--- src/rtl/four_bit_up_counter_ctrl_if.sv ---
// Control/status bundle for the programmable up counter.
// The master side drives the controls and the slave (the counter) drives the
// count and status flags.
interface four_bit_up_counter_ctrl_if #(
    parameter int WIDTH = 4
);
    logic             start;
    logic             en;
    logic             mode;
    logic [WIDTH-1:0] limit;
    logic             load;
    logic [WIDTH-1:0] load_val;
    logic [WIDTH-1:0] out;
    logic             tc;
    logic             busy;
    logic             done;

    modport master (
        output start, en, mode, limit, load, load_val,
        input  out, tc, busy, done
    );

    modport slave (
        input  start, en, mode, limit, load, load_val,
        output out, tc, busy, done
    );
endinterface

--- src/rtl/four_bit_up_counter_ctrl.sv ---
// Programmable up counter with start/one-shot control FSM.
// Counts 0..limit while enabled in RUN. At terminal count it either wraps
// to 0 (free-running) or freezes in HOLD (one-shot). start restarts from 0
// and latches the mode. load overrides the count, and in HOLD it returns the
// FSM to IDLE. Priority at a clock edge is start, then load, then count.
module four_bit_up_counter_ctrl #(
    parameter int WIDTH = 4
) (
    input logic                          clk,
    input logic                          rst,
    four_bit_up_counter_ctrl_if.slave    bus
);

    typedef enum logic [1:0] {
        IDLE = 2'd0,
        RUN  = 2'd1,
        HOLD = 2'd2
    } state_t;

    state_t           state_r;
    state_t           state_s;
    logic [WIDTH-1:0] out_r;
    logic [WIDTH-1:0] out_s;
    logic             mode_r;
    logic             mode_s;
    logic             tc_s;

    // Terminal count is only meaningful on an enabled RUN cycle. Because the
    // comparison is >=, a loaded value above limit also hits terminal count.
    always_comb begin
        tc_s = 1'b0;
        if ((state_r == RUN) && bus.en && (out_r >= bus.limit)) begin
            tc_s = 1'b1;
        end else begin
            tc_s = 1'b0;
        end
    end

    // Next-state and next-count logic with start > load > count priority.
    // The increment is only taken below the limit, so it never overflows.
    always_comb begin
        state_s = state_r;
        out_s   = out_r;
        mode_s  = mode_r;
        if (bus.start) begin
            state_s = RUN;
            out_s   = {WIDTH{1'b0}};
            mode_s  = bus.mode;
        end else if (bus.load) begin
            out_s = bus.load_val;
            if (state_r == HOLD) begin
                state_s = IDLE;
            end else begin
                state_s = state_r;
            end
        end else begin
            case (state_r)
                IDLE: begin
                    state_s = IDLE;
                end
                RUN: begin
                    if (!bus.en) begin
                        out_s = out_r;
                    end else if (!tc_s) begin
                        out_s = out_r + {{(WIDTH-1){1'b0}}, 1'b1};
                    end else if (mode_r) begin
                        state_s = HOLD;
                    end else begin
                        out_s = {WIDTH{1'b0}};
                    end
                end
                HOLD: begin
                    state_s = HOLD;
                end
                default: begin
                    state_s = IDLE;
                    out_s   = {WIDTH{1'b0}};
                end
            endcase
        end
    end

    // State, count and latched-mode registers; reset acts immediately.
    always_ff @(posedge clk or posedge rst) begin
        if (rst) begin
            state_r <= IDLE;
            out_r   <= {WIDTH{1'b0}};
            mode_r  <= 1'b0;
        end else begin
            state_r <= state_s;
            out_r   <= out_s;
            mode_r  <= mode_s;
        end
    end

    assign bus.out  = out_r;
    assign bus.tc   = tc_s;
    assign bus.busy = (state_r == RUN);
    assign bus.done = (state_r == HOLD);

endmodule

--- src/flat_wrapper.sv ---
// flat-port wrapper written by rule: the top's interface ports become plain ports
module four_bit_up_counter_ctrl_flat 
#(
    parameter int WIDTH = 4
)
  (clk, rst, bus_start, bus_en, bus_mode, bus_limit, bus_load, bus_load_val, bus_out, bus_tc, bus_busy, bus_done);
  four_bit_up_counter_ctrl_if #(.WIDTH(WIDTH)) bus_i ();
  input logic clk;
  input logic rst;
  input wire logic [$bits(bus_i.start)-1:0] bus_start;
  input wire logic [$bits(bus_i.en)-1:0] bus_en;
  input wire logic [$bits(bus_i.mode)-1:0] bus_mode;
  input wire logic [$bits(bus_i.limit)-1:0] bus_limit;
  input wire logic [$bits(bus_i.load)-1:0] bus_load;
  input wire logic [$bits(bus_i.load_val)-1:0] bus_load_val;
  output wire logic [$bits(bus_i.out)-1:0] bus_out;
  output wire logic [$bits(bus_i.tc)-1:0] bus_tc;
  output wire logic [$bits(bus_i.busy)-1:0] bus_busy;
  output wire logic [$bits(bus_i.done)-1:0] bus_done;
  assign bus_i.start = bus_start;
  assign bus_i.en = bus_en;
  assign bus_i.mode = bus_mode;
  assign bus_i.limit = bus_limit;
  assign bus_i.load = bus_load;
  assign bus_i.load_val = bus_load_val;
  assign bus_out = bus_i.out;
  assign bus_tc = bus_i.tc;
  assign bus_busy = bus_i.busy;
  assign bus_done = bus_i.done;
  four_bit_up_counter_ctrl #(.WIDTH(WIDTH)) u_core (.clk(clk), .rst(rst), .bus(bus_i));
endmodule
--- config.mk ---
export PLATFORM = ihp-sg13g2
export DESIGN_NAME = four_bit_up_counter_ctrl_flat
export DESIGN_NICKNAME = d
export VERILOG_FILES = /design/src/rtl/four_bit_up_counter_ctrl_if.sv /design/src/rtl/four_bit_up_counter_ctrl.sv /design/src/flat_wrapper.sv
export SDC_FILE = /design/constraint.sdc
export NUM_CORES = 1
export LEC_CHECK = 0
export BUFFER_PORTS_ARGS = -buffer_cell sg13g2_buf_1
export CAP_MARGIN = 15
export CELL_PAD_IN_SITES_DETAIL_PLACEMENT = 1
export CELL_PAD_IN_SITES_GLOBAL_PLACEMENT = 2
export CORE_AREA = 24 24 87 90
export CTS_CLUSTER_DIAMETER = 30
export DETAILED_ROUTE_END_ITERATION = 7
export DIE_AREA = 0 0 111 114
export PLACE_DENSITY_LB_ADDON = 0.25
export SYNTH_ARGS = -nofsm -noshare
export SYNTH_HDL_FRONTEND = slang
export SYNTH_SLANG_ARGS = --single-unit
--- constraint.sdc ---
create_clock -name clk -period 1 [get_ports clk]
set_input_delay 0.05 -clock clk [delete_from_list [all_inputs] [get_ports clk]]
set_output_delay 0.05 -clock clk [all_outputs]
set_load 0.005 [all_outputs]
==> flow_summary.toml, run 1 <==
[sta]
worst_pin_slew_ns = 0.2192
slew_violations = 0
setup_ws_ns = -0.06730
min_period_ns = 1.067
whs_ns = 0.07849
relSlewSlack_pct = 91.26
fin_tns_setup_ns = -0.2354
hold_viol_final = 0
max_freq_ghz = 0.9369
finalCritPeriodShare_pct = 106.7
drv_fanout = 0
rsz0062_at_grt = "true"
fin_skew_ns = 0.002674
setup_viol = 5

[pwr]
finalPower_mw = 0.7395
p_int_mw = 0.5643
pwr-share-clk_pct = 18.6
p_per_area_nw_per_um2 = 531.4
ir_drop_mv = 3.666
power_frac_seq_pct = 55.7
swShare_pct = 23.67
p_comb_share_pct = 25.7
power.switching_mw = 0.1751
p_leak_nw = 144.0

[global_routing]
grt_usage_pct = 3.205
grt_pass1_vias = 727
grt_max_degree = 8
antenna_found_initial = 0
overflow = 0
grt_pass1_wl_mm = 4.428

[routing]
wl_metal4_um = 20
wl_per_cell_um = 23.54
vias = 641
drtIter0Drc = 31
dr.pass1.iters = 4
drc = 0
ant_nets = 0
wl_metal3_mm = 1.161
vias_per_cell = 5.432
wl_metal2_mm = 1.596
top_layer = "Metal4"
wl_mm = 2.778

[synth]
avgSynthCellArea_um2 = 13.50
syn_area_um2 = 945.3
ys_ff_latch = 7
yosys_warnings = 1
synth.distinct_cells = 19
yosysSeqAreaShare_pct = 36.28
syn_inst = 70
synth_ff_type = "dfrbpq_1"
syn_nets = 84

[cts]
cts_root_buf = "buf_2"
cts_buffers = 3
clock_path_buffers = 2
clk_pin_slew_ns = 0.05
tritoncts = "done"
h-tree-depth = 1
worstSkewPairLatency_ns = 0.16
clkSinkCount = 7

[setup_path]
worstSetupEndpointType = "flop"
max_stage_delay_ns = 0.20
cp.buffers_inverters = 1
worstPathCellList = "nand2b_1 -> a221oi_1 -> a21oi_2 -> buf_4 -> a221oi_1 -> o21ai_1"
crit_family = "compound AO/OA/AOI/OAI gates"
critPathKind = "reg2reg"
reg2reg_slack_ns = -0.07
cp.required_ns = 1.04
critPathArrivalTime_ns = 1.11
worstSetupStartpointType = "flop"
crit_top_cell = "a221oi_1"
critPathSlowestCell = "dfrbpq_2"
crit_fanout = 4

[cells_and_area]
regArea_um2 = 348.4
area_growth_pct = 47.22
nets = 133
final_cell_mix = "buf_1, inv_1, buf_2, nor2b_1"
drive_gt1_share_pct = 16.10
diodes = 0
stdcell_area_um2 = 1392
final_common_cell = "buf_1"
n_fill_cell = 306
multi_input_area_um2 = 567.9

[place]
place_congestion = 0.4910
hpwl_mm = 2.116
post_dp_cell_area_um2 = 1214
io_buffers = 20

[die]
std_cell_rows = 16
tapCellCount = 0
die_area_um2 = 12650
initial_core_util_pct = 24.86
die_width_um = 111
core_um2 = 3803
ioPinCount = 21
die_y_um = 114

[run_status]
violations = "setup timing"
outcome = "complete, but fails checks"

[worst_hold_path]
hold_path.class = "in2reg"

[job]
cap_viol_max_count = 0
## routing by layer
layer / vias up / global-route usage, %
Metal4: 0 / 0
Metal2: 285 / 9.256
Metal1: 352 / -
Metal3: 4 / 4.263
Metal5: - / 0
## cell usage after synthesis (2+ instances only)
| cell | count | share of area [%] |
|---|---|---|
| a21o_1 | 2 | 2.7 |
| a21oi_1 | 4 | 3.8 |
| a221oi_1 | 5 | 7.7 |
| a22oi_1 | 3 | 3.4 |
| and2_1 | 6 | 5.8 |
| dfrbpq_1 | 7 | 36 |
| inv_1 | 8 | 4.6 |
| mux2_1 | 2 | 3.8 |
| nand2_1 | 3 | 2.3 |
| nand2b_1 | 4 | 3.8 |
| nand3_1 | 2 | 1.9 |
| nor2_1 | 2 | 1.5 |
| nor2b_1 | 7 | 6.7 |
| nor3_1 | 4 | 3.8 |
| o21ai_1 | 6 | 5.8 |
| or3_1 | 2 | 2.7 |
## repair_timing
action                                  CTS  global route
pin swaps                                 4             6
hold buffers                              0             0
gates resized for setup                   4             9
hold endpoints to repair                  0             0
endpoints found under the setup margin    3             8
setup buffers                            11             1
## path summary, 6_finish.rpt
check	cells past startpoint	endpoint	start
worst max-delay path	6	u_core.bus.out[2]	u_core.bus.out[2]
worst max register to register	6	u_core.bus.out[2]	u_core.bus.out[2]
worst min-delay path	2	u_core.mode_r	bus_mode
worst min register to register	1	u_core.mode_r	u_core.mode_r
max in group asynchronous	2	u_core.state_r[1]	rst
min in group asynchronous	2	u_core.bus.out[1]	rst
## cell type report
class                           count  area share, %
Timing Repair Buffer               45          28.68
Clock inverter                      1         0.3911
Clock buffer                        3          1.956
Sequential cell                     7          25.03
Inverter                            8          3.129
Multi-Input combinational cell     54          40.81
## flip-flops by register name, summed over array words and instances (netlist names)
| signal | count |
|---|---|
| u_core.bus.out | 4 |
| u_core.state_r | 2 |
| u_core.mode_r | 1 |
## logic make-up after synthesis
logic type | Yosys count | share of synthesized area [%]
AO/OA/AOI/OAI | 20 | 23.41
buffers and inverters | 9 | 5.375
flip-flops | 7 | 36.28
multiplexers | 2 | 3.839
AND/OR/NAND/NOR | 32 | 31.10
## power by group through the flow
| stage | Clock (mW) | Sequential, mW | Combinational, mW |
|---|---|---|---|
| 2_1_floorplan | 0 | 0.420 | 0.0754 |
| 3_3_place_gp | 0 | 0.415 | 0.152 |
| 3_5_place_dp | 0 | 0.416 | 0.153 |
| 4_1_cts | 0.139 | 0.410 | 0.174 |
| 5_1_grt | 0.158 | 0.413 | 0.215 |
| 6_report | 0.138 | 0.412 | 0.190 |
## stage by stage
| stage | util (%) | instances | setup WS (ns) |
|---|---|---|---|
| 2_1_floorplan | - | 70 | -0.04381 |
| 3_3_place_gp | 31.92 | 105 | -0.01260 |
| 6_report | 36.59 | 118 | -0.06730 |
| 4_1_cts | 35.45 | 120 | -0.05909 |
| 5_1_grt | 36.59 | 118 | -0.1479 |
| 3_5_place_dp | 31.92 | 105 | -0.01611 |
Note: power is estimated with default switching activity, not from simulation.
==> inputs of run 2 (changes only) <==
CORE_AREA = 20 20 83 86   (was 24 24 87 90)
DIE_AREA = 0 0 103 106   (was 0 0 111 114)
==> flow_summary.toml, run 2 (same netlist as run 1, synthesis figures left out) <==
[setup_path]
worstSetupEndpointType = "flop"
crit_path_end = "u_core.bus.out[3]"
crit_top_cell = "buf_2"
r2r_start = "u_core.bus.out[2]"
crit_fanout = 6
r2r_end = "u_core.bus.out[3]"
cp-startpoint = "u_core.bus.out[2]"
r2r_cells = 8
worstSetupStartpointType = "flop"
critPathArrivalTime_ns = 1.09
worstPathCellList = "nand2b_1 -> buf_1 -> and3_1 -> a221oi_1 -> buf_2 -> buf_2 -> a22oi_1 -> o21ai_1"
cp.required_ns = 1.03
reg2reg_slack_ns = -0.06
max_stage_delay_ns = 0.20
critPathSlowestCell = "dfrbpq_2"
critPathKind = "reg2reg"

[die]
core_um2 = 3774
die_width_um = 103
ioPinCount = 21
die_y_um = 106
tapCellCount = 0
initial_core_util_pct = 25.05
std_cell_rows = 16
die_area_um2 = 10920

[cells_and_area]
area_growth_pct = 36.28
n_fill_cell = 298
postLayoutCoreUtil_pct = 34.13
final_cells = 111
largest_reg_flops = 4
final_common_cell = "buf_1"
nets = 126
diodes = 0
drive_gt1_share_pct = 10.81
multi_input_area_um2 = 567.9
final_cell_mix = "buf_1, inv_1, nor2b_1, and2_1, o21ai_1"
regArea_um2 = 348.4

[global_routing]
antenna_found_initial = 0
grt_pass1_vias = 691
overflow = 0
grt_pass1_wl_mm = 4.233
grt_max_degree = 8
grt_usage_pct = 3.574

[routing]
ant_nets = 0
vias = 613
dr.pass1.iters = 4
wl_mm = 2.563
drtIter0Drc = 20
wl_per_cell_um = 23.09
drc = 0
vias_per_cell = 5.523

[pwr]
p_per_area_nw_per_um2 = 548.2
p_leak_nw = 148.2
p_comb_share_pct = 22.9
power.switching_mw = 0.1646
p_int_mw = 0.5414
power_frac_seq_pct = 58.4
swShare_pct = 23.31
ir_drop_mv = 4.097
pwr-share-clk_pct = 18.7

[sta]
rsz0062_at_grt = "true"
drv_fanout = 0
setup_viol = 4
fin_skew_ns = 0.0001349
relSlewSlack_pct = 92.02
finalCritPeriodShare_pct = 105.5
worst_pin_slew_ns = 0.2001
hold_viol_final = 0
min_period_ns = 1.055
whs_ns = 0.09843
max_freq_ghz = 0.9477
slew_violations = 0
setup_ws_ns = -0.05519

[cts]
clk_pin_slew_ns = 0.05
clock_path_buffers = 2
clkSinkCount = 7
h-tree-depth = 1
cts_root_buf = "buf_2"
cts_buffers = 3
tritoncts = "done"
worstSkewPairLatency_ns = 0.15

[job]
cap_viol_max_count = 0

[worst_hold_path]
min_path_cells = 2
hold_path.class = "in2reg"

[run_status]
violations = "setup timing"
outcome = "complete, but fails checks"

[place]
dp_slack_ns = -0.006358
hpwl_mm = 2.128
placedCellCount = 102
place_congestion = 0.4944
io_buffers = 20
-- run 2: cell types whose count changed in the layout (fill, tap and decap cells not counted) --
cell   previous run  this run
buf_4             2         0
buf_8             3         1
buf_2             8         5
-- run 2: worst max-delay path: cells and delay by family (launching register included) --
kind                   cells  cell delay [ns]
buffers and inverters      3             0.31
AO/OA/AOI/OAI              3             0.24
flip-flops                 1             0.20
AND/OR/NAND/NOR            2             0.18
-- run 2: repair_timing --
action	4_1_cts	5_1_grt
hold buffers	0	0
setup buffers	3	2
setup endpoints to repair	4	7
gates resized for setup	3	3
pin swaps	2	6
-- run 2: per-layer routing --
layer / wire length, um / track usage [%] / share of wire, %
Metal5: 0 / 0 / 0
Metal3: 1063 / 4.970 / 41
Metal4: 44 / 0 / 1.7
Metal2: 1454 / 10.11 / 57
-- run 2: per-stage QoR --
stage	area (um2)	TNS, ns	power (mW)
after global placement	1190	-0.003123	0.5624
after detailed placement	1190	-0.008001	0.5652
after CTS	1254	-0.02245	0.7032
after floorplan	948.9	-0.1146	0.4955
final	1288	-0.1837	0.7061
after global routing	1288	-0.7648	0.7494
-- run 2: cell type report --
cell class | instances | share of cell area, %
Clock inverter | 1 | 0.4225
Sequential cell | 7 | 27.04
Multi-Input combinational cell | 54 | 44.08
Timing Repair Buffer | 38 | 22.96
Inverter | 8 | 3.380
Clock buffer | 3 | 2.113
-- run 2: worst min-delay path by stage --
stage               startpoint                end  slack, ns
floorplan            bus_start  u_core.state_r[1]       0.10
global placement      bus_mode      u_core.mode_r       0.25
detailed placement    bus_mode      u_core.mode_r       0.26
CTS                   bus_mode      u_core.mode_r        0.1
global route          bus_mode      u_core.mode_r       0.09
finish                bus_mode      u_core.mode_r        0.1
-- run 2: power by group through the flow --
stage / Combinational, mW / Sequential [mW] / Clock, mW
final: 0.162 / 0.412 / 0.132
after floorplan: 0.0754 / 0.420 / 0
after global routing: 0.183 / 0.415 / 0.152
after detailed placement: 0.149 / 0.416 / 0
after CTS: 0.155 / 0.412 / 0.136
after global placement: 0.146 / 0.416 / 0
